The PDK used here is IHP SG13G2 with a modified .lib file: the timing, capacitance and power values were changed, while the .lef, .gds and wire RC files are unchanged. All results below are for the modified .lib, and differ from what the original PDK gives.

File: src/rtl/cpu_record_extractor_pkg.sv
// Shared definitions for the cpu trace checker/extractor pair:
// ASCII codes, parser phases, record format codes and char classifiers.
package cpu_record_extractor_pkg;

  localparam logic [6:0] ASC_CARET  = 7'h5e;
  localparam logic [6:0] ASC_AT     = 7'h40;
  localparam logic [6:0] ASC_COLON  = 7'h3a;
  localparam logic [6:0] ASC_SPACE  = 7'h20;
  localparam logic [6:0] ASC_DOLLAR = 7'h24;
  localparam logic [6:0] ASC_STAR   = 7'h2a;
  localparam logic [6:0] ASC_LT     = 7'h3c;
  localparam logic [6:0] ASC_EQ     = 7'h3d;
  localparam logic [6:0] ASC_HASH   = 7'h23;
  localparam logic [6:0] ASC_0      = 7'h30;
  localparam logic [6:0] ASC_9      = 7'h39;
  localparam logic [6:0] ASC_LA     = 7'h61;
  localparam logic [6:0] ASC_LF     = 7'h66;

  localparam logic [1:0] FMT_NONE = 2'b00;
  localparam logic [1:0] FMT_REG  = 2'b01;
  localparam logic [1:0] FMT_MEM  = 2'b10;

  typedef enum logic [2:0] {
    PhIdle, PhTime, PhPc, PhSep, PhReg, PhAddr, PhArrow, PhData
  } phase_e;

  function automatic logic is_digit(input logic [6:0] c);
    return (c >= ASC_0) && (c <= ASC_9);
  endfunction

  // Lower-case hex only; upper-case letters are not part of the trace format.
  function automatic logic is_hex(input logic [6:0] c);
    return is_digit(c) || ((c >= ASC_LA) && (c <= ASC_LF));
  endfunction

  function automatic logic [3:0] hex2nib(input logic [6:0] c);
    return is_digit(c) ? c[3:0] : c[3:0] + 4'd9;
  endfunction

endpackage

File: src/rtl/cpu_record_extractor_record_out_reg.sv
// Output holding register for extracted records: valid/ready handshake
// plus a saturating count of records lost to back-pressure.
module record_out_reg #(
  parameter int unsigned TIME_W = 14,
  parameter int unsigned CNT_W  = 8
) (
  input  logic              clk,
  input  logic              reset,
  input  logic              load,
  input  logic [1:0]        ld_type,
  input  logic [TIME_W-1:0] ld_time,
  input  logic [31:0]       ld_pc,
  input  logic [31:0]       ld_dst,
  input  logic [31:0]       ld_data,
  input  logic              rec_ready,
  output logic              rec_valid,
  output logic [1:0]        rec_type,
  output logic [TIME_W-1:0] rec_time,
  output logic [31:0]       rec_pc,
  output logic [31:0]       rec_dst,
  output logic [31:0]       rec_data,
  output logic [CNT_W-1:0]  drop_cnt
);

  logic accept;
  // A slot is free when empty or being drained at this very edge.
  assign accept = !rec_valid || rec_ready;

  always_ff @(posedge clk or posedge reset) begin
    if (reset) begin
      rec_valid <= 1'b0;
      rec_type  <= '0;
      rec_time  <= '0;
      rec_pc    <= '0;
      rec_dst   <= '0;
      rec_data  <= '0;
      drop_cnt  <= '0;
    end else if (load && accept) begin
      rec_valid <= 1'b1;
      rec_type  <= ld_type;
      rec_time  <= ld_time;
      rec_pc    <= ld_pc;
      rec_dst   <= ld_dst;
      rec_data  <= ld_data;
    end else if (load) begin
      if (drop_cnt != '1) drop_cnt <= drop_cnt + CNT_W'(1);
    end else if (rec_valid && rec_ready) begin
      rec_valid <= 1'b0;
    end
  end

endmodule

File: src/rtl/cpu_record_extractor.sv
// Parses the cpu trace char stream into time/pc/dst/data fields and publishes
// each record that the companion checker flags as legal.
module cpu_record_extractor
  import cpu_record_extractor_pkg::*;
#(
  parameter int unsigned TIME_W = 14,
  parameter int unsigned CNT_W  = 8
) (
  input  logic              clk,
  input  logic              reset,
  input  logic [7:1]        char,
  input  logic [1:0]        format_type,
  input  logic              rec_ready,
  output logic              rec_valid,
  output logic [1:0]        rec_type,
  output logic [TIME_W-1:0] rec_time,
  output logic [31:0]       rec_pc,
  output logic [31:0]       rec_dst,
  output logic [31:0]       rec_data,
  output logic [CNT_W-1:0]  drop_cnt
);

  phase_e            phase_q, phase_d;
  logic [TIME_W-1:0] time_q, time_d, time_nxt;
  logic [31:0]       pc_q, pc_d, dst_q, dst_d, data_q, data_d;
  logic [13:0]       reg_nxt;
  logic [6:0]        c;
  logic [3:0]        nib;

  assign c   = char;
  assign nib = hex2nib(c);

  always_comb begin
    phase_d  = phase_q;
    time_d   = time_q;
    pc_d     = pc_q;
    dst_d    = dst_q;
    data_d   = data_q;
    // acc*10 + digit, truncated to the field width
    time_nxt = (time_q << 3) + (time_q << 1) + TIME_W'(c[3:0]);
    reg_nxt  = (dst_q[13:0] << 3) + (dst_q[13:0] << 1) + 14'(c[3:0]);
    if (c == ASC_CARET) begin
      phase_d = PhTime;
      time_d  = '0;
      pc_d    = '0;
      dst_d   = '0;
      data_d  = '0;
    end else begin
      unique case (phase_q)
        PhIdle: phase_d = PhIdle;
        PhTime: begin
          if (is_digit(c)) time_d = time_nxt;
          else phase_d = (c == ASC_AT) ? PhPc : PhIdle;
        end
        PhPc: begin
          if (is_hex(c)) pc_d = {pc_q[27:0], nib};
          else phase_d = (c == ASC_COLON) ? PhSep : PhIdle;
        end
        PhSep: begin
          if (c == ASC_DOLLAR) phase_d = PhReg;
          else if (c == ASC_STAR) phase_d = PhAddr;
          else if (c != ASC_SPACE) phase_d = PhIdle;
        end
        PhReg: begin
          if (is_digit(c)) dst_d = {18'd0, reg_nxt};
          else phase_d = (c == ASC_SPACE || c == ASC_LT) ? PhArrow : PhIdle;
        end
        PhAddr: begin
          if (is_hex(c)) dst_d = {dst_q[27:0], nib};
          else phase_d = (c == ASC_SPACE || c == ASC_LT) ? PhArrow : PhIdle;
        end
        PhArrow: begin
          if (is_hex(c)) begin
            data_d  = {data_q[27:0], nib};
            phase_d = PhData;
          end else if (c != ASC_SPACE && c != ASC_LT && c != ASC_EQ) begin
            phase_d = PhIdle;
          end
        end
        PhData: begin
          if (is_hex(c)) data_d = {data_q[27:0], nib};
          else phase_d = PhIdle;
        end
        default: phase_d = PhIdle;
      endcase
    end
  end

  always_ff @(posedge clk or posedge reset) begin
    if (reset) begin
      phase_q <= PhIdle;
      time_q  <= '0;
      pc_q    <= '0;
      dst_q   <= '0;
      data_q  <= '0;
    end else begin
      phase_q <= phase_d;
      time_q  <= time_d;
      pc_q    <= pc_d;
      dst_q   <= dst_d;
      data_q  <= data_d;
    end
  end

  // Payload comes from the current accumulators, so a '^' in the publish
  // cycle still hands over the completed record.
  record_out_reg #(
    .TIME_W(TIME_W),
    .CNT_W (CNT_W)
  ) u_out (
    .clk      (clk),
    .reset    (reset),
    .load     (format_type != FMT_NONE),
    .ld_type  (format_type),
    .ld_time  (time_q),
    .ld_pc    (pc_q),
    .ld_dst   (dst_q),
    .ld_data  (data_q),
    .rec_ready(rec_ready),
    .rec_valid(rec_valid),
    .rec_type (rec_type),
    .rec_time (rec_time),
    .rec_pc   (rec_pc),
    .rec_dst  (rec_dst),
    .rec_data (rec_data),
    .drop_cnt (drop_cnt)
  );

endmodule

File: config.mk
export PLATFORM = ihp-sg13g2
export DESIGN_NAME = cpu_record_extractor
export DESIGN_NICKNAME = d
export VERILOG_FILES = /design/src/rtl/cpu_record_extractor_pkg.sv /design/src/rtl/cpu_record_extractor_record_out_reg.sv /design/src/rtl/cpu_record_extractor.sv
export SDC_FILE = /design/constraint.sdc
export NUM_CORES = 1
export LEC_CHECK = 0
export BUFFER_PORTS_ARGS = -buffer_cell sg13g2_buf_2
export CORE_MARGIN = 35
export CORE_UTILIZATION = 45
export DETAILED_ROUTE_END_ITERATION = 8
export LIB_FILES = /design/modified/sg13g2_stdcell_typ_1p20V_25C.lib
export PLACE_DENSITY = 0.74
export SLEW_MARGIN = 25
export SYNTH_ARGS = -nofsm -noshare
export SYNTH_HDL_FRONTEND = slang
export SYNTH_SLANG_ARGS = --single-unit
File: constraint.sdc
create_clock -name clk -period 20.2 [get_ports clk]
set_input_delay 4.04 -clock clk [delete_from_list [all_inputs] [get_ports clk]]
set_output_delay 4.04 -clock clk [all_outputs]
set_load 0.05 [all_outputs]
File: ihp-sg13g2_excerpts/config.mk
# From ihp-sg13g2/config.mk (excerpt)
# The design's config.mk overrides what is set with ?=.
export DONT_USE_CELLS += \
sg13g2_lgcp_1 \
sg13g2_sighold \
sg13g2_slgcp_1 \
sg13g2_dfrbp_2
export MIN_ROUTING_LAYER    ?= Metal2
export MAX_ROUTING_LAYER    ?= Metal5
File: ihp-sg13g2_excerpts/tech.lef
# From ihp-sg13g2/lef/sg13g2_tech.lef (excerpt)
LAYER Metal2
  TYPE ROUTING ;
  DIRECTION VERTICAL ;
  PITCH 0.48 ;
  WIDTH 0.20 ;
END Metal2
LAYER Metal3
  TYPE ROUTING ;
  DIRECTION HORIZONTAL ;
  PITCH 0.42 ;
  WIDTH 0.20 ;
END Metal3
LAYER Metal4
  TYPE ROUTING ;
  DIRECTION VERTICAL ;
  PITCH 0.48 ;
  WIDTH 0.20 ;
END Metal4
LAYER Metal5
  TYPE ROUTING ;
  DIRECTION HORIZONTAL ;
  PITCH 0.42 ;
  WIDTH 0.20 ;
END Metal5
# From ihp-sg13g2/lef/sg13g2_stdcell.lef (excerpt)
SITE CoreSite
  CLASS CORE ;
  SIZE 0.48 BY 3.78 ;
END CoreSite
File: ihp-sg13g2_excerpts/setRC.tcl
# From ihp-sg13g2/setRC.tcl (excerpt)
# kohm/um and pF/um, for estimates until the routed wires are extracted.
set_layer_rc -layer Metal2 -resistance 2.53519E-03 -capacitance 1.69121E-04
set_layer_rc -layer Metal3 -resistance 1.54329E-03 -capacitance 1.82832E-04
set_layer_rc -layer Metal4 -resistance 6.31424E-04 -capacitance 1.66454E-04
set_layer_rc -layer Metal5 -resistance 6.84051E-04 -capacitance 8.57431E-05
set_wire_rc -signal -resistance 2.07259E-03 -capacitance 1.73072E-04
set_wire_rc -clock -resistance 2.48603E-03 -capacitance 1.44812E-04
File: ihp-sg13g2_excerpts/modified/cells.lib
/* modified .lib: these are not the original PDK's values */
/* Excerpt of the modified library that the flow read. Cells: for some kinds of gate, the type with
   the most instances after synthesis (run 1). It also covers part of the worst setup path after
   layout (run 1). Delay tables are given for some arcs of that path, cut to the rows and columns
   near its slews and loads. Further tables are examples, with their first few index points only.
   Everything else is left out. */
/* /design/modified/sg13g2_stdcell_typ_1p20V_25C.lib (modified) */
library (sg13g2_stdcell_typ_1p20V_25C) {
  delay_model : table_lookup;
  capacitive_load_unit (1,pf);
  leakage_power_unit : "1pW";
  time_unit : "1ns";
  voltage_unit : "1V";
  nom_voltage : 1.2;
  power_lut_template (POWER_7x7ds1) {
    variable_1 : input_transition_time;
    variable_2 : total_output_net_capacitance;
  }
  lu_table_template (TIMING_DELAY_7x7ds1) {
    variable_1 : input_net_transition;
    variable_2 : total_output_net_capacitance;
  }
  power_lut_template (passive_POWER_7x1ds1) {
    variable_1 : input_transition_time;
  }
  cell (sg13g2_a21oi_1) {
    area : 9.072;
    cell_leakage_power : 50.3699;
    pin (Y) {
      direction : "output";
      function : "!((A1*A2)+B1)";
      timing () {
        related_pin : "A1";
        timing_sense : negative_unate;
        timing_type : combinational;
        cell_fall (TIMING_DELAY_7x7ds1) {
          index_1 ("0.0966, 0.174");
          index_2 ("0.001, 0.0234");
          values ( \
            "0.0933403, 0.23975", \
            "0.118138, 0.290001" \
          );
        }
      }
    }
    pin (A1) {
      direction : "input";
      capacitance : 0.00322489;
    }
    pin (A2) {
      direction : "input";
      capacitance : 0.00326295;
    }
    pin (B1) {
      direction : "input";
      capacitance : 0.00307977;
    }
  }
  cell (sg13g2_and2_1) {
    area : 9.072;
    cell_leakage_power : 97.7031;
    pin (X) {
      direction : "output";
      function : "(A*B)";
      timing () {
        related_pin : "A";
        timing_sense : positive_unate;
        timing_type : combinational;
        cell_rise (TIMING_DELAY_7x7ds1) {
          index_1 ("0.0186, 0.0966, 0.174");
          index_2 ("0.001, 0.0234, 0.039");
          values ( \
            "0.0749162, 0.152643, 0.202027", \
            "0.111291, 0.190117, 0.239415", \
            "0.13516, 0.21492, 0.264474" \
          );
        }
      }
    }
    pin (A) {
      direction : "input";
      capacitance : 0.00305107;
    }
    pin (B) {
      direction : "input";
      capacitance : 0.00304334;
    }
  }
  cell (sg13g2_buf_1) {
    area : 7.2576;
    cell_leakage_power : 39.7141;
    pin (X) {
      direction : "output";
      function : "A";
      timing () {
        related_pin : "A";
        timing_sense : positive_unate;
        timing_type : combinational;
        cell_rise (TIMING_DELAY_7x7ds1) {
          index_1 ("0.0186, 0.0966, 0.174");
          index_2 ("0.001, 0.0234, 0.039, 0.0648");
          values ( \
            "0.0501979, 0.116468, 0.16048, 0.233127", \
            "0.083804, 0.15072, 0.194804, 0.267337", \
            "0.104826, 0.172487, 0.216486, 0.289142" \
          );
        }
      }
    }
    pin (A) {
      direction : "input";
      capacitance : 0.00230866;
    }
  }
  cell (sg13g2_dfrbpq_1) {
    area : 48.9888;
    cell_leakage_power : 214.417;
    pin (Q) {
      direction : "output";
      function : "IQ";
      timing () {
        related_pin : "CLK";
        timing_sense : non_unate;
        timing_type : rising_edge;
        cell_rise (TIMING_DELAY_7x7ds1) {
          index_1 ("0.0186, 0.0966, 0.174");
          index_2 ("0.001, 0.0234");
          values ( \
            "0.17038, 0.241496", \
            "0.211332, 0.283075", \
            "0.239312, 0.310923" \
          );
        }
      }
    }
    pin (CLK) {
      direction : "input";
      capacitance : 0.00282507;
      internal_power () {
        rise_power (passive_POWER_7x1ds1) {
          index_1 ("0.0186, 0.0966");
          values ( \
            "0.0151341, 0.0146049" \
          );
        }
      }
    }
    pin (D) {
      direction : "input";
      capacitance : 0.00144801;
    }
    pin (RESET_B) {
      direction : "input";
      capacitance : 0.00518839;
    }
    ff (IQ,IQN) {
      clear : "RESET_B'";
      clocked_on : "CLK";
      next_state : "D";
    }
  }
  cell (sg13g2_inv_1) {
    area : 5.4432;
    cell_leakage_power : 32.1316;
    pin (Y) {
      direction : "output";
      function : "!(A)";
      timing () {
        related_pin : "A";
        timing_sense : negative_unate;
        timing_type : combinational;
        cell_rise (TIMING_DELAY_7x7ds1) {
          index_1 ("0.0186, 0.0966");
          index_2 ("0.001, 0.0234, 0.039");
          values ( \
            "0.0250889, 0.103574, 0.156327", \
            "0.0485967, 0.155402, 0.210257" \
          );
        }
      }
    }
    pin (A) {
      direction : "input";
      capacitance : 0.00349829;
    }
  }
  cell (sg13g2_mux2_1) {
    area : 18.144;
    cell_leakage_power : 140.413;
    pin (X) {
      direction : "output";
      function : "(!S*A0)+(S*A1)";
      timing () {
        related_pin : "A0";
        timing_sense : positive_unate;
        timing_type : combinational;
        cell_rise (TIMING_DELAY_7x7ds1) {
          index_1 ("0.0186, 0.0966, 0.174");
          index_2 ("0.001, 0.0234");
          values ( \
            "0.0785401, 0.148746", \
            "0.113845, 0.184382", \
            "0.13787, 0.209294" \
          );
        }
      }
      internal_power () {
        related_pin : "S";
        rise_power (POWER_7x7ds1) {
          index_1 ("0.0186, 0.0966, 0.174");
          index_2 ("0.001, 0.0234, 0.039");
          values ( \
            "0.0130705, 0.0136186, 0.0136582", \
            "0.012939, 0.0134593, 0.0135434", \
            "0.0128941, 0.0133124, 0.0134011" \
          );
        }
      }
    }
    pin (A0) {
      direction : "input";
      capacitance : 0.0035313;
    }
    pin (A1) {
      direction : "input";
      capacitance : 0.00366345;
    }
    pin (S) {
      direction : "input";
      capacitance : 0.00641389;
    }
  }
  cell (sg13g2_nand2_1) {
    area : 7.2576;
    cell_leakage_power : 30.8733;
    pin (Y) {
      direction : "output";
      function : "!(A*B)";
      internal_power () {
        related_pin : "B";
        rise_power (POWER_7x7ds1) {
          index_1 ("0.0186, 0.0966");
          index_2 ("0.001, 0.0234");
          values ( \
            "0.00178388, 0.0019188", \
            "0.00164437, 0.00179431" \
          );
        }
      }
    }
    pin (A) {
      direction : "input";
      capacitance : 0.00317452;
    }
    pin (B) {
      direction : "input";
      capacitance : 0.00327593;
    }
  }
  cell (sg13g2_nand3_1) {
    area : 9.072;
    pin (Y) {
      direction : "output";
      function : "!(A*B*C)";
      timing () {
        related_pin : "B";
        timing_sense : negative_unate;
        timing_type : combinational;
        cell_fall (TIMING_DELAY_7x7ds1) {
          index_1 ("0.0186, 0.0966");
          index_2 ("0.001, 0.0234");
          values ( \
            "0.0426518, 0.150914", \
            "0.0634407, 0.178452" \
          );
        }
      }
    }
    pin (A) {
      direction : "input";
      capacitance : 0.00316775;
    }
    pin (B) {
      direction : "input";
      capacitance : 0.00331044;
    }
    pin (C) {
      direction : "input";
      capacitance : 0.00327709;
    }
  }
  cell (sg13g2_nor2_1) {
    area : 7.2576;
    cell_leakage_power : 63.8511;
    pin (Y) {
      direction : "output";
      function : "!(A+B)";
    }
    pin (A) {
      direction : "input";
      capacitance : 0.003588;
    }
    pin (B) {
      direction : "input";
      capacitance : 0.00344449;
    }
  }
  cell (sg13g2_nor4_1) {
    area : 10.8864;
    pin (Y) {
      direction : "output";
      function : "!(A+B+C+D)";
      timing () {
        related_pin : "B";
        timing_sense : negative_unate;
        timing_type : combinational;
        cell_rise (TIMING_DELAY_7x7ds1) {
          index_1 ("0.0186, 0.0966");
          index_2 ("0.001, 0.0234");
          values ( \
            "0.136497, 0.464714", \
            "0.167323, 0.497052" \
          );
        }
      }
    }
    pin (A) {
      direction : "input";
      capacitance : 0.00352436;
    }
    pin (B) {
      direction : "input";
      capacitance : 0.00354354;
    }
    pin (C) {
      direction : "input";
      capacitance : 0.00350735;
    }
    pin (D) {
      direction : "input";
      capacitance : 0.00334246;
    }
  }
  cell (sg13g2_o21ai_1) {
    area : 9.072;
    cell_leakage_power : 46.8568;
    pin (Y) {
      direction : "output";
      function : "!((A1+A2)*B1)";
      timing () {
        related_pin : "A2";
        timing_sense : negative_unate;
        timing_type : combinational;
        cell_rise (TIMING_DELAY_7x7ds1) {
          index_1 ("0.0186, 0.0966, 0.174");
          index_2 ("0.001, 0.0234, 0.039");
          values ( \
            "0.0754441, 0.27911, 0.417619", \
            "0.113388, 0.32507, 0.464034", \
            "0.140019, 0.369966, 0.509495" \
          );
        }
      }
    }
    pin (A1) {
      direction : "input";
      capacitance : 0.00357384;
    }
    pin (A2) {
      direction : "input";
      capacitance : 0.00354104;
    }
    pin (B1) {
      direction : "input";
      capacitance : 0.00340221;
    }
  }
  cell (sg13g2_or2_1) {
    area : 9.072;
    cell_leakage_power : 64.3412;
    pin (X) {
      direction : "output";
      function : "(A+B)";
    }
    pin (A) {
      direction : "input";
      capacitance : 0.0033575;
    }
    pin (B) {
      direction : "input";
      capacitance : 0.00312408;
    }
  }
  cell (sg13g2_or3_1) {
    area : 12.7008;
    pin (X) {
      direction : "output";
      function : "(A+B+C)";
      timing () {
        related_pin : "B";
        timing_sense : positive_unate;
        timing_type : combinational;
        cell_rise (TIMING_DELAY_7x7ds1) {
          index_1 ("0.0966, 0.174");
          index_2 ("0.001, 0.0234");
          values ( \
            "0.117989, 0.196772", \
            "0.148035, 0.228316" \
          );
        }
      }
    }
    pin (A) {
      direction : "input";
      capacitance : 0.00352815;
    }
    pin (B) {
      direction : "input";
      capacitance : 0.00343758;
    }
    pin (C) {
      direction : "input";
      capacitance : 0.00326819;
    }
  }
  cell (sg13g2_xnor2_1) {
    area : 14.5152;
    cell_leakage_power : 103.227;
    pin (Y) {
      direction : "output";
      function : "!(A^B)";
      timing () {
        related_pin : "A";
        timing_sense : non_unate;
        timing_type : combinational;
        cell_rise (TIMING_DELAY_7x7ds1) {
          index_1 ("0.0186, 0.0966, 0.174");
          index_2 ("0.001, 0.0234");
          values ( \
            "0.041885, 0.14354", \
            "0.0630921, 0.168309", \
            "0.0762663, 0.189703" \
          );
        }
      }
    }
    pin (A) {
      direction : "input";
      capacitance : 0.00663371;
    }
    pin (B) {
      direction : "input";
      capacitance : 0.00600421;
    }
  }
}
# results with the modified .lib
# [The excerpt's cells in the synthesized netlist (run 1)]
[synth_cells_by_type] cell_type="dfrbpq_1" count=234 area_um2=11463.4
[synth_cells_by_type] cell_type="nand2_1" count=191 area_um2=1386.2
[synth_cells_by_type] cell_type="mux2_1" count=114 area_um2=2068.4
[synth_cells_by_type] cell_type="a21oi_1" count=99 area_um2=898.1
[synth_cells_by_type] cell_type="buf_1" count=81 area_um2=587.9
[synth_cells_by_type] cell_type="o21ai_1" count=79 area_um2=716.7
[synth_cells_by_type] cell_type="nor2_1" count=59 area_um2=428.2
[synth_cells_by_type] cell_type="inv_1" count=52 area_um2=283.0
[synth_cells_by_type] cell_type="xnor2_1" count=49 area_um2=711.2
[synth_cells_by_type] cell_type="nand3_1" count=37 area_um2=335.7
[synth_cells_by_type] cell_type="nor4_1" count=13 area_um2=141.5
[synth_cells_by_type] cell_type="or2_1" count=9 area_um2=81.6
[synth_cells_by_type] cell_type="and2_1" count=8 area_um2=72.6
[synth_cells_by_type] cell_type="or3_1" count=3 area_um2=38.1
[synth_cells_by_type] cell_type="other types (20)" count=191 area_um2=2308.4
[synth_cells_by_type] cell_type="total" count=1219 area_um2=21521.1

# [Slew, load and delay along the final worst setup path (run 1)]
# With extracted wires. A load is pins plus wire; the timer also models wire resistance, so a delay can differ from the table's value at that load.
[layout_path_start] path_kind="input port to flip-flop" input_arrival_ns=4.0400
[layout_arcs] cell_type="buf_2" arc="A to X" edges="rise to rise" wire_delay_in_ns=0.0001 input_transition_ns=0.0003 fanout=3 output_load_pF=0.0143 cell_delay_ns=0.0681
[layout_arcs] cell_type="buf_1" arc="A to X" edges="rise to rise" wire_delay_in_ns=0.0001 input_transition_ns=0.0391 fanout=7 output_load_pF=0.0304 cell_delay_ns=0.1449
[layout_arcs] cell_type="buf_1" arc="A to X" edges="rise to rise" wire_delay_in_ns=0.0005 input_transition_ns=0.1311 fanout=6 output_load_pF=0.0274 cell_delay_ns=0.1714
[layout_arcs] cell_type="a21oi_1" arc="A1 to Y" edges="rise to fall" wire_delay_in_ns=0.0001 input_transition_ns=0.1190 fanout=1 output_load_pF=0.0054 cell_delay_ns=0.1304
[layout_arcs] cell_type="nor4_1" arc="B to Y" edges="fall to rise" wire_delay_in_ns=0.0000 input_transition_ns=0.0896 fanout=3 output_load_pF=0.0164 cell_delay_ns=0.3912
[layout_arcs] cell_type="a21oi_1" arc="B1 to Y" edges="rise to fall" wire_delay_in_ns=0.0004 input_transition_ns=0.3977 fanout=1 output_load_pF=0.0047 cell_delay_ns=0.1355
[layout_arcs] cell_type="a221oi_1" arc="C1 to Y" edges="fall to rise" wire_delay_in_ns=0.0001 input_transition_ns=0.1315 fanout=4 output_load_pF=0.0244 cell_delay_ns=0.3829
[layout_arcs] cell_type="nor3_2" arc="B to Y" edges="rise to fall" wire_delay_in_ns=0.0006 input_transition_ns=0.4873 fanout=2 output_load_pF=0.0092 cell_delay_ns=0.1591
[layout_arcs] cell_type="o21ai_1" arc="A2 to Y" edges="fall to rise" wire_delay_in_ns=0.0001 input_transition_ns=0.1188 fanout=3 output_load_pF=0.0190 cell_delay_ns=0.2952
[layout_arcs] cell_type="nor3_1" arc="B to Y" edges="rise to fall" wire_delay_in_ns=0.0002 input_transition_ns=0.2844 fanout=1 output_load_pF=0.0092 cell_delay_ns=0.1560
[layout_arcs] cell_type="nor4_2" arc="B to Y" edges="fall to rise" wire_delay_in_ns=0.0001 input_transition_ns=0.1056 fanout=2 output_load_pF=0.0085 cell_delay_ns=0.2205
[layout_arcs] cell_type="or3_1" arc="B to X" edges="rise to rise" wire_delay_in_ns=0.0000 input_transition_ns=0.1712 fanout=1 output_load_pF=0.0046 cell_delay_ns=0.1599
[layout_arcs] cell_type="nand3_1" arc="B to Y" edges="rise to fall" wire_delay_in_ns=0.0000 input_transition_ns=0.0400 fanout=1 output_load_pF=0.0023 cell_delay_ns=0.0546
[layout_capture] t_arrival_ns=6.5121 required_ns=20.3609 slack_ns=13.8488

# results with the modified .lib
==> results.py, run 1 <==
metrics = {
    "worst_hold_path": {
        "hold_path_class": "reg2reg",
    },
    "synth": {
        "syn_avg_cell_area_sq_um": 17.7,
        "synth.distinct_cells": 34,
        "synthCells": 1219,
        "ys_seq_area_share_pct": 53.3,
        "synth_area_leaders": "dfrbpq_1 (53%), mux2_1 (9.6%), nand2_1 (6.4%)",
        "synth_area_sq_mm": 0.0215,
        "synth_warnings": 1,
        "yosysTopAreaCell": "dfrbpq_1",
        "synth-seq-cells": 234,
        "synth_ff_type": "dfrbpq_1",
        "synth.net_count": 1231,
        "yosysTopAreaCellShare_pct": 53.3,
    },
    "critical_path": {
        "crit_path_start_kind": "input port",
        "r2r_end": "dst_q[13]",
        "crit_path_end_kind": "flip-flop",
        "critPathRequiredTime_ns": 20.36,
        "reg2reg_from": "dst_q[4]",
        "startpoint": "char[3]",
        "endpoint": "dst_q[13]",
        "reg2reg_depth": 11,
        "crit_family": "simple AND/OR/NAND/NOR gates",
        "cp_num_buf_inv": 3,
        "rrSetupSlack_ns": 17.53,
        "worstSetupPathDepth": 13,
        "crit_chain": "buf_2 -> buf_1 -> buf_1 -> a21oi_1 -> nor4_1 -> a21oi_1 -> a221oi_1 -> nor3_2 -> o21ai_1 -> nor3_1 -> nor4_2 -> or3_1 -> nand3_1",
        "critPathKind": "in2reg",
        "cp_slowest_cell": "nor4_1",
        "slowest_delay_ns": 0.39,
        "arrival_ns": 6.51,
        "worstPathMaxFanout": 7,
    },
    "global_routing": {
        "grt_max_degree": 9,
        "grt_pass1_vias": 9592,
        "grt_pass1_wl_mm": 65.8,
        "grt_antenna_before_repair": 0,
        "gr-total-overflow": 0,
        "grt_usage_pct": 6.44,
    },
    "detailed_routing": {
        "routed_wl_mm": 41.9,
        "drc": 0,
        "wire_per_inst_um": 29.1,
        "vias": 9298,
        "vias_per_cell": 6.47,
        "drtIter0Drc": 416,
        "ant_nets": 0,
        "first_pass_iters": 4,
    },
    "clock_network": {
        "htreeDepth": 3,
        "cts_hold_buf": 0,
        "clock_path_buffers": 3,
        "cts_setup_buffers": 0,
        "cts_tree": "built",
        "insertion_delay_ns": 0.30,
        "cts_resized": 0,
        "cts.clk_slew.worst_paths_ns": 0.02,
        "cts_sinks": 234,
        "clock-root-buffer": "buf_8",
        "cts_buffers": 39,
    },
    "floorplan": {
        "die_area_sq_mm": 0.0833,
        "die_x_um": 289,
        "boundaryPins": 133,
        "nWellTaps": 0,
        "die_height_um": 289,
        "std_cell_rows": 57,
        "initial_utilization_pct": 45.7,
        "coreArea_sq_mm": 0.0471,
    },
    "power": {
        "p_per_area_mw_per_mm2": 54.9,
        "max-vdd-ir-drop_uv": 759,
        "p_leak_nw": 1010,
    },
    "finish": {
        "regArea_sq_mm": 0.0115,
        "layout.nets": 1448,
        "antennaDiodeCount": 0,
        "multi_input_area_sq_mm": 0.00888,
        "area_growth_pct": 14.2,
        "drive_gt1_share_pct": 12.9,
        "fillCellCount": 2565,
    },
    "outcome": {
        "status": "completed",
    },
    "placement": {
        "dpl.hpwl_mm": 32.2,
        "gp_congestion": 0.526,
        "port_buffers": 132,
    },
    "run": {
        "maxCapViolations": 0,
    },
    "timing": {
        "fin_crit_sh_pct": 31.4,
        "finalSetupTns_ns": 0,
        "drv_fanout": 0,
        "hold_slack_ns": 0.301,
        "grt_setup_unrepaired": "no",
        "period_minus_slack_ns": 6.35,
        "clock_skew_ns": 0.0132,
        "max-slew-margin-rel_pct": 80.6,
        "finalMaxSlewViolations": 0,
        "setup-violations-final": 0,
        "worstMarginPinSlew_ns": 0.487,
        "fmax_mhz": 157,
        "hold_violations": 0,
    },
}
## registers in the layout (all words and copies together), names as in the netlist
| name | flops |
|---|---|
| u_out.rec_data | 32 |
| time_q | 14 |
| u_out.rec_time | 14 |
| u_out.drop_cnt | 8 |
| u_out.rec_pc | 32 |
| u_out.rec_type | 2 |
| u_out.rec_valid | 1 |
| pc_q | 32 |
| data_q | 32 |
| phase_q | 3 |
| dst_q | 32 |
| u_out.rec_dst | 32 |
## cells by family (layout without fill, tap and decap cells)
kind of cell | count (synthesis) | after routing | synth area share [%]
simple gates | 408 | 408 | 15.9
xor+xnor | 69 | 69 | 4.65
buf+inv | 152 | 370 | 5.50
compound gates | 242 | 242 | 11.1
flops | 234 | 234 | 53.3
mux | 114 | 114 | 9.61
## power breakdown
part | switching [mW] | total (mW) | internal (mW)
combinational | 0.0443 | 0.0763 | 0.0319
sequential | 0.00652 | 0.884 | 0.878
clock | 0.142 | 0.388 | 0.245
## worst register-to-register path, stage delays in order, from the launching register on
cell      delay [ns]
dfrbpq_1        0.25
buf_1           0.20
buf_1           0.20
and2_1          0.21
a221oi_1        0.14
a221oi_1        0.49
nor3_2          0.16
o21ai_1         0.30
nor3_1          0.16
nor4_2          0.22
or3_1           0.16
nand3_1         0.05
## final cells by class
type                       count  area share [%]
multi-input combinational    833            36.1
clock buffer                  42            6.96
sequential                   234            46.6
timing repair buffer         276            9.13
inverter                      52            1.15
## how the worst min path moves through the flow
stage,start,end,cells after the start
2_1_floorplan,data_q[28],data_q[28],2
3_3_place_gp,u_out.drop_cnt[3],u_out.drop_cnt[3],1
6_report,u_out.drop_cnt[2],u_out.drop_cnt[2],1
4_1_cts,u_out.drop_cnt[3],u_out.drop_cnt[3],1
3_5_place_dp,u_out.drop_cnt[2],u_out.drop_cnt[2],1
5_1_grt,u_out.drop_cnt[3],u_out.drop_cnt[3],1
## cells in the mapped netlist, types with 12 or more instances
| cell | instances |
|---|---|
| dfrbpq_1 | 234 |
| nand2_1 | 191 |
| mux2_1 | 114 |
| a21oi_1 | 99 |
| buf_1 | 81 |
| o21ai_1 | 79 |
| nor2_1 | 59 |
| inv_1 | 52 |
| xnor2_1 | 49 |
| nand3_1 | 37 |
| a22oi_1 | 36 |
| nor3_1 | 30 |
| xor2_1 | 20 |
| nor2b_1 | 17 |
| a221oi_1 | 14 |
| nor4_1 | 13 |
| nand2b_1 | 12 |
## per-layer routing
metal   wire, um  track usage [%]
Metal5         8                0
Metal3     19300             10.8
Metal4       827           0.0201
Metal2     21700             15.4
## stage by stage
stage / power (mW) / setup slack, ns / instance area, sq um / util [%] / std cells
CTS: 1.35 / 13.91 / 24600 / 52.2 / 1437
global route: 1.38 / 13.69 / 24600 / 52.2 / 1437
floorplan: 0.964 / 10.95 / 21500 / - / 1219
detailed placement: 0.969 / 13.58 / 22900 / 48.6 / 1395
global placement: 0.968 / 13.71 / 22900 / 48.6 / 1395
finish: 1.35 / 13.85 / 24600 / 52.2 / 1437
## layout by cell type, fill, tap and decap left out, drive strengths merged, types with 4 or more instances in the layout
cell	instances
a21o	11
a21oi	102
a221oi	14
a22oi	36
and2	8
and3	4
and4	5
buf	318
dfrbpq	234
inv	52
mux2	114
nand2	191
nand2b	12
nand3	37
nand4	9
nor2	61
nor2b	17
nor3	34
nor4	15
o21ai	79
or2	9
xnor2	49
xor2	20
(Power assumes the default switching activity.)
==> inputs of run 2 (changes only) <==
- clock period: 20.2 -> 6.3 ns (I/O delays scaled with it)
# results with the modified .lib
==> run 2 against run 1 <==
Worst hold slack better by 0.00099 ns. Core utilization hardly changed. Setup slack got worse by 11 ns. Clock skew shrank 0.0014 ns. Die area stayed put. Critical path depth stayed put. Clock power grew to 3.2 times the previous value. Non-clock buffer count grew 2. Count of clock-buffer cells in the layout unchanged. Combinational power increased to 3.2 times the previous value. Sequential power grew to 3.2 times the previous value. Via count fell by 0.76%. Critical endpoint is now dst_q[25]. Largest power group unchanged. Highest routed layer unchanged.
==> results.py, run 2 (synthesis gave the netlist of run 1 again) <==
metrics = {
    "timing": {
        "setup-violations-final": 0,
        "hold_slack_ns": 0.302,
        "clock_skew_ns": 0.0118,
        "fmax_mhz": 293,
        "worstMarginPinSlew_ns": 0.452,
        "max-slew-margin-rel_pct": 82.0,
        "fin_crit_sh_pct": 54.1,
        "drv_fanout": 0,
        "finalMaxSlewViolations": 0,
        "grt_setup_unrepaired": "no",
        "hold_violations": 0,
        "finalSetupTns_ns": 0,
        "period_minus_slack_ns": 3.41,
    },
    "finish": {
        "layout_common_cells": "dfrbpq_1 (234), nand2_1 (191), buf_1 (146)",
        "fillCellCount": 2567,
        "fin_area_sq_mm": 0.0246,
        "antennaDiodeCount": 0,
        "area_growth_pct": 14.3,
        "drive_gt1_share_pct": 12.9,
        "final_common_cell": "dfrbpq_1",
        "layout.nets": 1450,
    },
    "placement": {
        "dpl.hpwl_mm": 32.1,
        "port_buffers": 132,
        "dpl_cell_area_sq_mm": 0.0229,
        "gp_congestion": 0.530,
    },
    "floorplan": {
        "std_cell_rows": 57,
        "die_area_sq_mm": 0.0833,
        "nWellTaps": 0,
        "die_x_um": 289,
        "coreArea_sq_mm": 0.0471,
        "die_height_um": 289,
        "boundaryPins": 133,
        "initial_utilization_pct": 45.7,
    },
    "global_routing": {
        "grtUsagemetal4_pct": 0,
        "grt_pass1_vias": 9375,
        "gr-total-overflow": 0,
        "grt_usage_pct": 6.33,
        "grt_antenna_before_repair": 0,
        "top_usage_layer": "Metal2",
        "grt.metal3_usage_pct": 10.6,
        "grt_pass1_wl_mm": 64.4,
        "use_metal2_pct": 15.2,
        "grt_max_degree": 9,
    },
    "clock_network": {
        "clock-root-buffer": "buf_8",
        "cts_sinks": 234,
        "cts.clk_slew.worst_paths_ns": 0.03,
        "cts_buffers": 39,
        "cts_resized": 0,
        "insertion_delay_ns": 0.30,
        "cts_tree": "built",
        "clock_path_buffers": 3,
        "cts_hold_buf": 0,
        "cts_setup_buffers": 0,
        "htreeDepth": 3,
    },
    "power": {
        "max-vdd-ir-drop_uv": 3320,
        "p_leak_nw": 1010,
        "total_power_mw": 4.31,
        "p_per_area_mw_per_mm2": 175,
    },
    "critical_path": {
        "arrival_ns": 3.57,
        "worstPathMaxFanout": 8,
        "reg2reg_from": "dst_q[6]",
        "endpoint": "dst_q[25]",
        "rrSetupSlack_ns": 3.67,
        "reg2reg_depth": 11,
        "critPathKind": "in2reg",
        "r2r_end": "dst_q[13]",
        "crit_path_start_kind": "input port",
        "critPathRequiredTime_ns": 6.46,
        "crit_path_end_kind": "flip-flop",
        "startpoint": "char[4]",
    },
    "detailed_routing": {
        "drtIter0Drc": 391,
        "vias_per_cell": 6.41,
        "ant_nets": 0,
        "routed_wl_mm": 41.6,
        "wire_per_inst_um": 28.9,
        "first_pass_iters": 5,
        "vias": 9227,
        "drc": 0,
    },
    "worst_hold_path": {
        "hold_path_class": "reg2reg",
    },
    "outcome": {
        "status": "completed",
    },
    "run": {
        "maxCapViolations": 0,
    },
}
-- run 2: changes by cell type in the layout (fill, tap and decap cells not counted) --
cell,change
inv_1,-1
buf_1,+2
inv_2,+1
-- run 2: per-layer routing --
metal   routed length [um]  vias up
Metal2               21200     4205
Metal1                   -     4783
Metal3               19300      233
Metal5                  20        -
Metal4                1170        6
-- run 2: critical path, stage by stage --
cell     delay, ns
buf_2         0.06
buf_1         0.18
buf_1         0.22
a21oi_1       0.26
a21oi_1       0.30
nor2_2        0.11
nor2_1        0.26
buf_1         0.21
buf_1         0.15
buf_1         0.18
buf_1         0.20
a22oi_1       0.13
inv_1         0.06
-- run 2: worst min-delay path by stage --
| stage | startpoint | depth (start not counted) | to | slack, ns |
|---|---|---|---|---|
| floorplan | data_q[28] | 2 | data_q[28] | 0.31 |
| global placement | u_out.drop_cnt[3] | 1 | u_out.drop_cnt[3] | 0.29 |
| detailed placement | u_out.drop_cnt[3] | 1 | u_out.drop_cnt[3] | 0.30 |
| CTS | u_out.drop_cnt[3] | 1 | u_out.drop_cnt[3] | 0.31 |
| global route | u_out.drop_cnt[3] | 1 | u_out.drop_cnt[3] | 0.32 |
| finish | u_out.drop_cnt[3] | 1 | u_out.drop_cnt[3] | 0.30 |
-- run 2: power by group --
part,switching (mW),internal [mW]
clock,0.445,0.786
sequential,0.0218,2.82
combinational,0.143,0.102
total,0.610,3.70
-- run 2: metrics by stage --
| stage | util, % | worst slack, ns | std cells |
|---|---|---|---|
| 2_1_floorplan | - | 2.29 | 1219 |
| 3_3_place_gp | 48.6 | 2.71 | 1397 |
| 4_1_cts | 52.3 | 2.96 | 1439 |
| 6_report | 52.3 | 2.89 | 1439 |
| 3_5_place_dp | 48.6 | 2.63 | 1397 |
| 5_1_grt | 52.3 | 2.68 | 1439 |
-- run 2: cell type report --
class                           instances  area [sq um]  share of cell area [%]
Clock buffer                           42          1710                    6.95
Multi-Input combinational cell        833          8880                    36.1
Timing Repair Buffer                  278          2260                    9.18
Sequential cell                       234         11500                    46.6
Inverter                               52           285                    1.16
==> inputs of run 3 (changes only) <==
- ABC_AREA: default -> 1
- PLACE_DENSITY: 0.74 -> 0.75
- clock period: 6.3 -> 3.5 ns (I/O delays scaled with it)
# results with the modified .lib
==> run 3 against run 2 <==
Combinational power grew to 3.9 times the previous value. Sequential share of layout area grew 3.1 points. Synthesized cell count shrank 0.25%. Clock power grew 79%. Critical path type unchanged. Sequential power grew 92%. Worst hold slack is essentially flat. Global-route usage shrank 0.20 points. Via count shrank 8.6%. Design area shrank 6.2%. Core utilization grew 0.15 points. Clock skew shrank 0.0043 ns.
==> results.py, run 3 <==
metrics = {
    "clock_network": {
        "cts_hold_buf": 0,
        "cts.clk_slew.worst_paths_ns": 0.03,
        "htreeDepth": 3,
        "clock-root-buffer": "buf_8",
        "cts_buffers": 39,
        "cts_sinks": 234,
        "cts_tree": "built",
        "cts_resized": 0,
        "cts_setup_buffers": 0,
        "clock_path_buffers": 3,
        "insertion_delay_ns": 0.29,
    },
    "synth": {
        "ys_seq_area_share_pct": 56.8,
        "synth_area_sq_mm": 0.0202,
        "yosysMostFrequentCell": "nand2_1",
        "synth.net_count": 1228,
        "synth.distinct_cells": 31,
        "synthCells": 1216,
        "synth-seq-cells": 234,
        "syn_avg_cell_area_sq_um": 16.6,
        "yosysTopAreaCell": "dfrbpq_1",
        "yosysTopAreaCellShare_pct": 56.8,
        "synth_warnings": 1,
        "synth_ff_type": "dfrbpq_1",
        "yosys-top-cells-count": "nand2_1 (271), dfrbpq_1 (234), o21ai_1 (200)",
        "synth_area_leaders": "dfrbpq_1 (57%), nand2_1 (9.7%), o21ai_1 (9.0%)",
    },
    "timing": {
        "finalMaxSlewViolations": 0,
        "hold_slack_ns": 0.302,
        "setup-violations-final": 0,
        "period_minus_slack_ns": 2.34,
        "worstMarginPinSlew_ns": 0.376,
        "max-slew-margin-rel_pct": 85.0,
        "fmax_mhz": 428,
        "drv_fanout": 0,
        "hold_violations": 0,
        "grt_setup_unrepaired": "no",
        "fin_crit_sh_pct": 66.7,
        "clock_skew_ns": 0.00750,
        "finalSetupTns_ns": 0,
    },
    "critical_path": {
        "crit_path_end_kind": "flip-flop",
        "arrival_ns": 2.49,
        "critPathKind": "in2reg",
        "crit_path_start_kind": "input port",
        "critPathRequiredTime_ns": 3.66,
        "r2r_end": "dst_q[28]",
        "reg2reg_from": "phase_q[1]",
        "rrSetupSlack_ns": 1.71,
        "reg2reg_depth": 14,
        "worstPathMaxFanout": 8,
    },
    "floorplan": {
        "die_x_um": 282,
        "die_area_sq_mm": 0.0795,
        "std_cell_rows": 55,
        "boundaryPins": 133,
        "initial_utilization_pct": 45.9,
        "coreArea_sq_mm": 0.0440,
        "die_height_um": 282,
        "nWellTaps": 0,
    },
    "global_routing": {
        "grt_pass1_vias": 8621,
        "gr-total-overflow": 0,
        "grt_pass1_wl_mm": 58.8,
        "grt_antenna_before_repair": 0,
        "grt_usage_pct": 6.14,
        "grt_max_degree": 9,
    },
    "detailed_routing": {
        "vias": 8438,
        "routed_wl_mm": 38.2,
        "ant_nets": 0,
        "drtIter0Drc": 408,
        "first_pass_iters": 5,
        "vias_per_cell": 5.92,
        "wire_per_inst_um": 26.8,
        "drc": 0,
    },
    "power": {
        "p_leak_nw": 936,
        "power_switching_mw": 1.53,
        "seq_power_share_pct": 63.2,
        "p_clk_share_pct": 25.6,
        "max-vdd-ir-drop_uv": 4530,
        "p_int_mw": 7.08,
        "pwr-share-comb_pct": 11.2,
        "p_per_area_mw_per_mm2": 373,
        "switching_share_pct": 17.8,
    },
    "placement": {
        "gp_congestion": 0.542,
        "dpl.hpwl_mm": 29.6,
        "port_buffers": 132,
    },
    "run": {
        "maxCapViolations": 0,
    },
    "worst_hold_path": {
        "worstHoldPathCells": 2,
        "hp-start": "time_q[13]",
        "hold_path_class": "reg2reg",
        "hold_end": "time_q[13]",
    },
    "finish": {
        "layout_common_cells": "nand2_1 (271), dfrbpq_1 (234), o21ai_1 (200)",
        "layout.nets": 1436,
        "drive_gt1_share_pct": 15.1,
        "antennaDiodeCount": 0,
        "final_common_cell": "nand2_1",
        "area_growth_pct": 14.2,
    },
    "outcome": {
        "status": "completed",
    },
}
[run 3: changes by cell type after synthesis, sizes merged, moves of 67 or more]
cell,change
o21ai,+121
inv,+104
nand2,+102
a21oi,-99
mux2,-80
nand3,+67
[run 3: how the worst max path moves through the flow]
stage	depth (start not counted)	slack, ns	end	start
after detailed placement	11	0.87	data_q[29]	char[4]
after CTS	14	1.19	pc_q[16]	char[4]
final	14	1.16	pc_q[16]	char[4]
after global placement	11	0.94	data_q[30]	char[4]
after floorplan	1	0.05	data_q[0]	reset
after global routing	13	0.97	pc_q[29]	char[4]
[run 3: power by group through the flow]
stage / Sequential (mW) / Combinational (mW) / Clock [mW]
after floorplan: 5.69 / 0.542 / 0
final: 5.44 / 0.966 / 2.20
after detailed placement: 5.48 / 0.965 / 0
after CTS: 5.44 / 0.975 / 2.23
after global placement: 5.47 / 0.949 / 0
after global routing: 5.46 / 1.05 / 2.32
[run 3: layout make-up]
type,instances,area [sq um]
Fill cell,2391,20900
Sequential cell,234,11500
Timing Repair Buffer,241,2000
Multi-Input combinational cell,752,7010
Clock buffer,42,1710
Inverter,156,889
[run 3: metal layers]
layer	vias up	GRT usage, %	wire length (um)
Metal2	3831	14.8	20100
Metal4	0	0	600
Metal3	110	10.2	17500
Metal5	-	0	0
Metal1	4497	-	-
[run 3: worst max-delay path, stage by stage]
cell,delay (ns)
buf_2,0.10
buf_1,0.26
inv_8,0.07
nor4_1,0.21
nand4_1,0.10
buf_1,0.19
buf_1,0.19
buf_1,0.18
buf_1,0.15
buf_1,0.16
nand2_1,0.05
inv_1,0.05
nand2_1,0.04
o21ai_1,0.05
[run 3: kinds of logic after synthesis]
kind of cell	after synthesis	synth area share, %
and+or+nand+nor	461	18.6
DFF	234	56.8
buffers and inverters	230	8.57
AOI/OAI and AO/OA	205	9.24
xor gates and xnor gates	52	3.74
muxes	34	3.05
[run 3: stage by stage]
step | power, mW | setup WS, ns | std cells | cell area (sq um) | util, %
floorplan | 6.23 | 0.0507 | 1216 | 20200 | -
global placement | 6.42 | 0.936 | 1383 | 21400 | 48.5
detailed placement | 6.44 | 0.872 | 1383 | 21400 | 48.5
CTS | 8.64 | 1.19 | 1425 | 23100 | 52.4
global route | 8.83 | 0.971 | 1425 | 23100 | 52.4
finish | 8.61 | 1.16 | 1425 | 23100 | 52.4
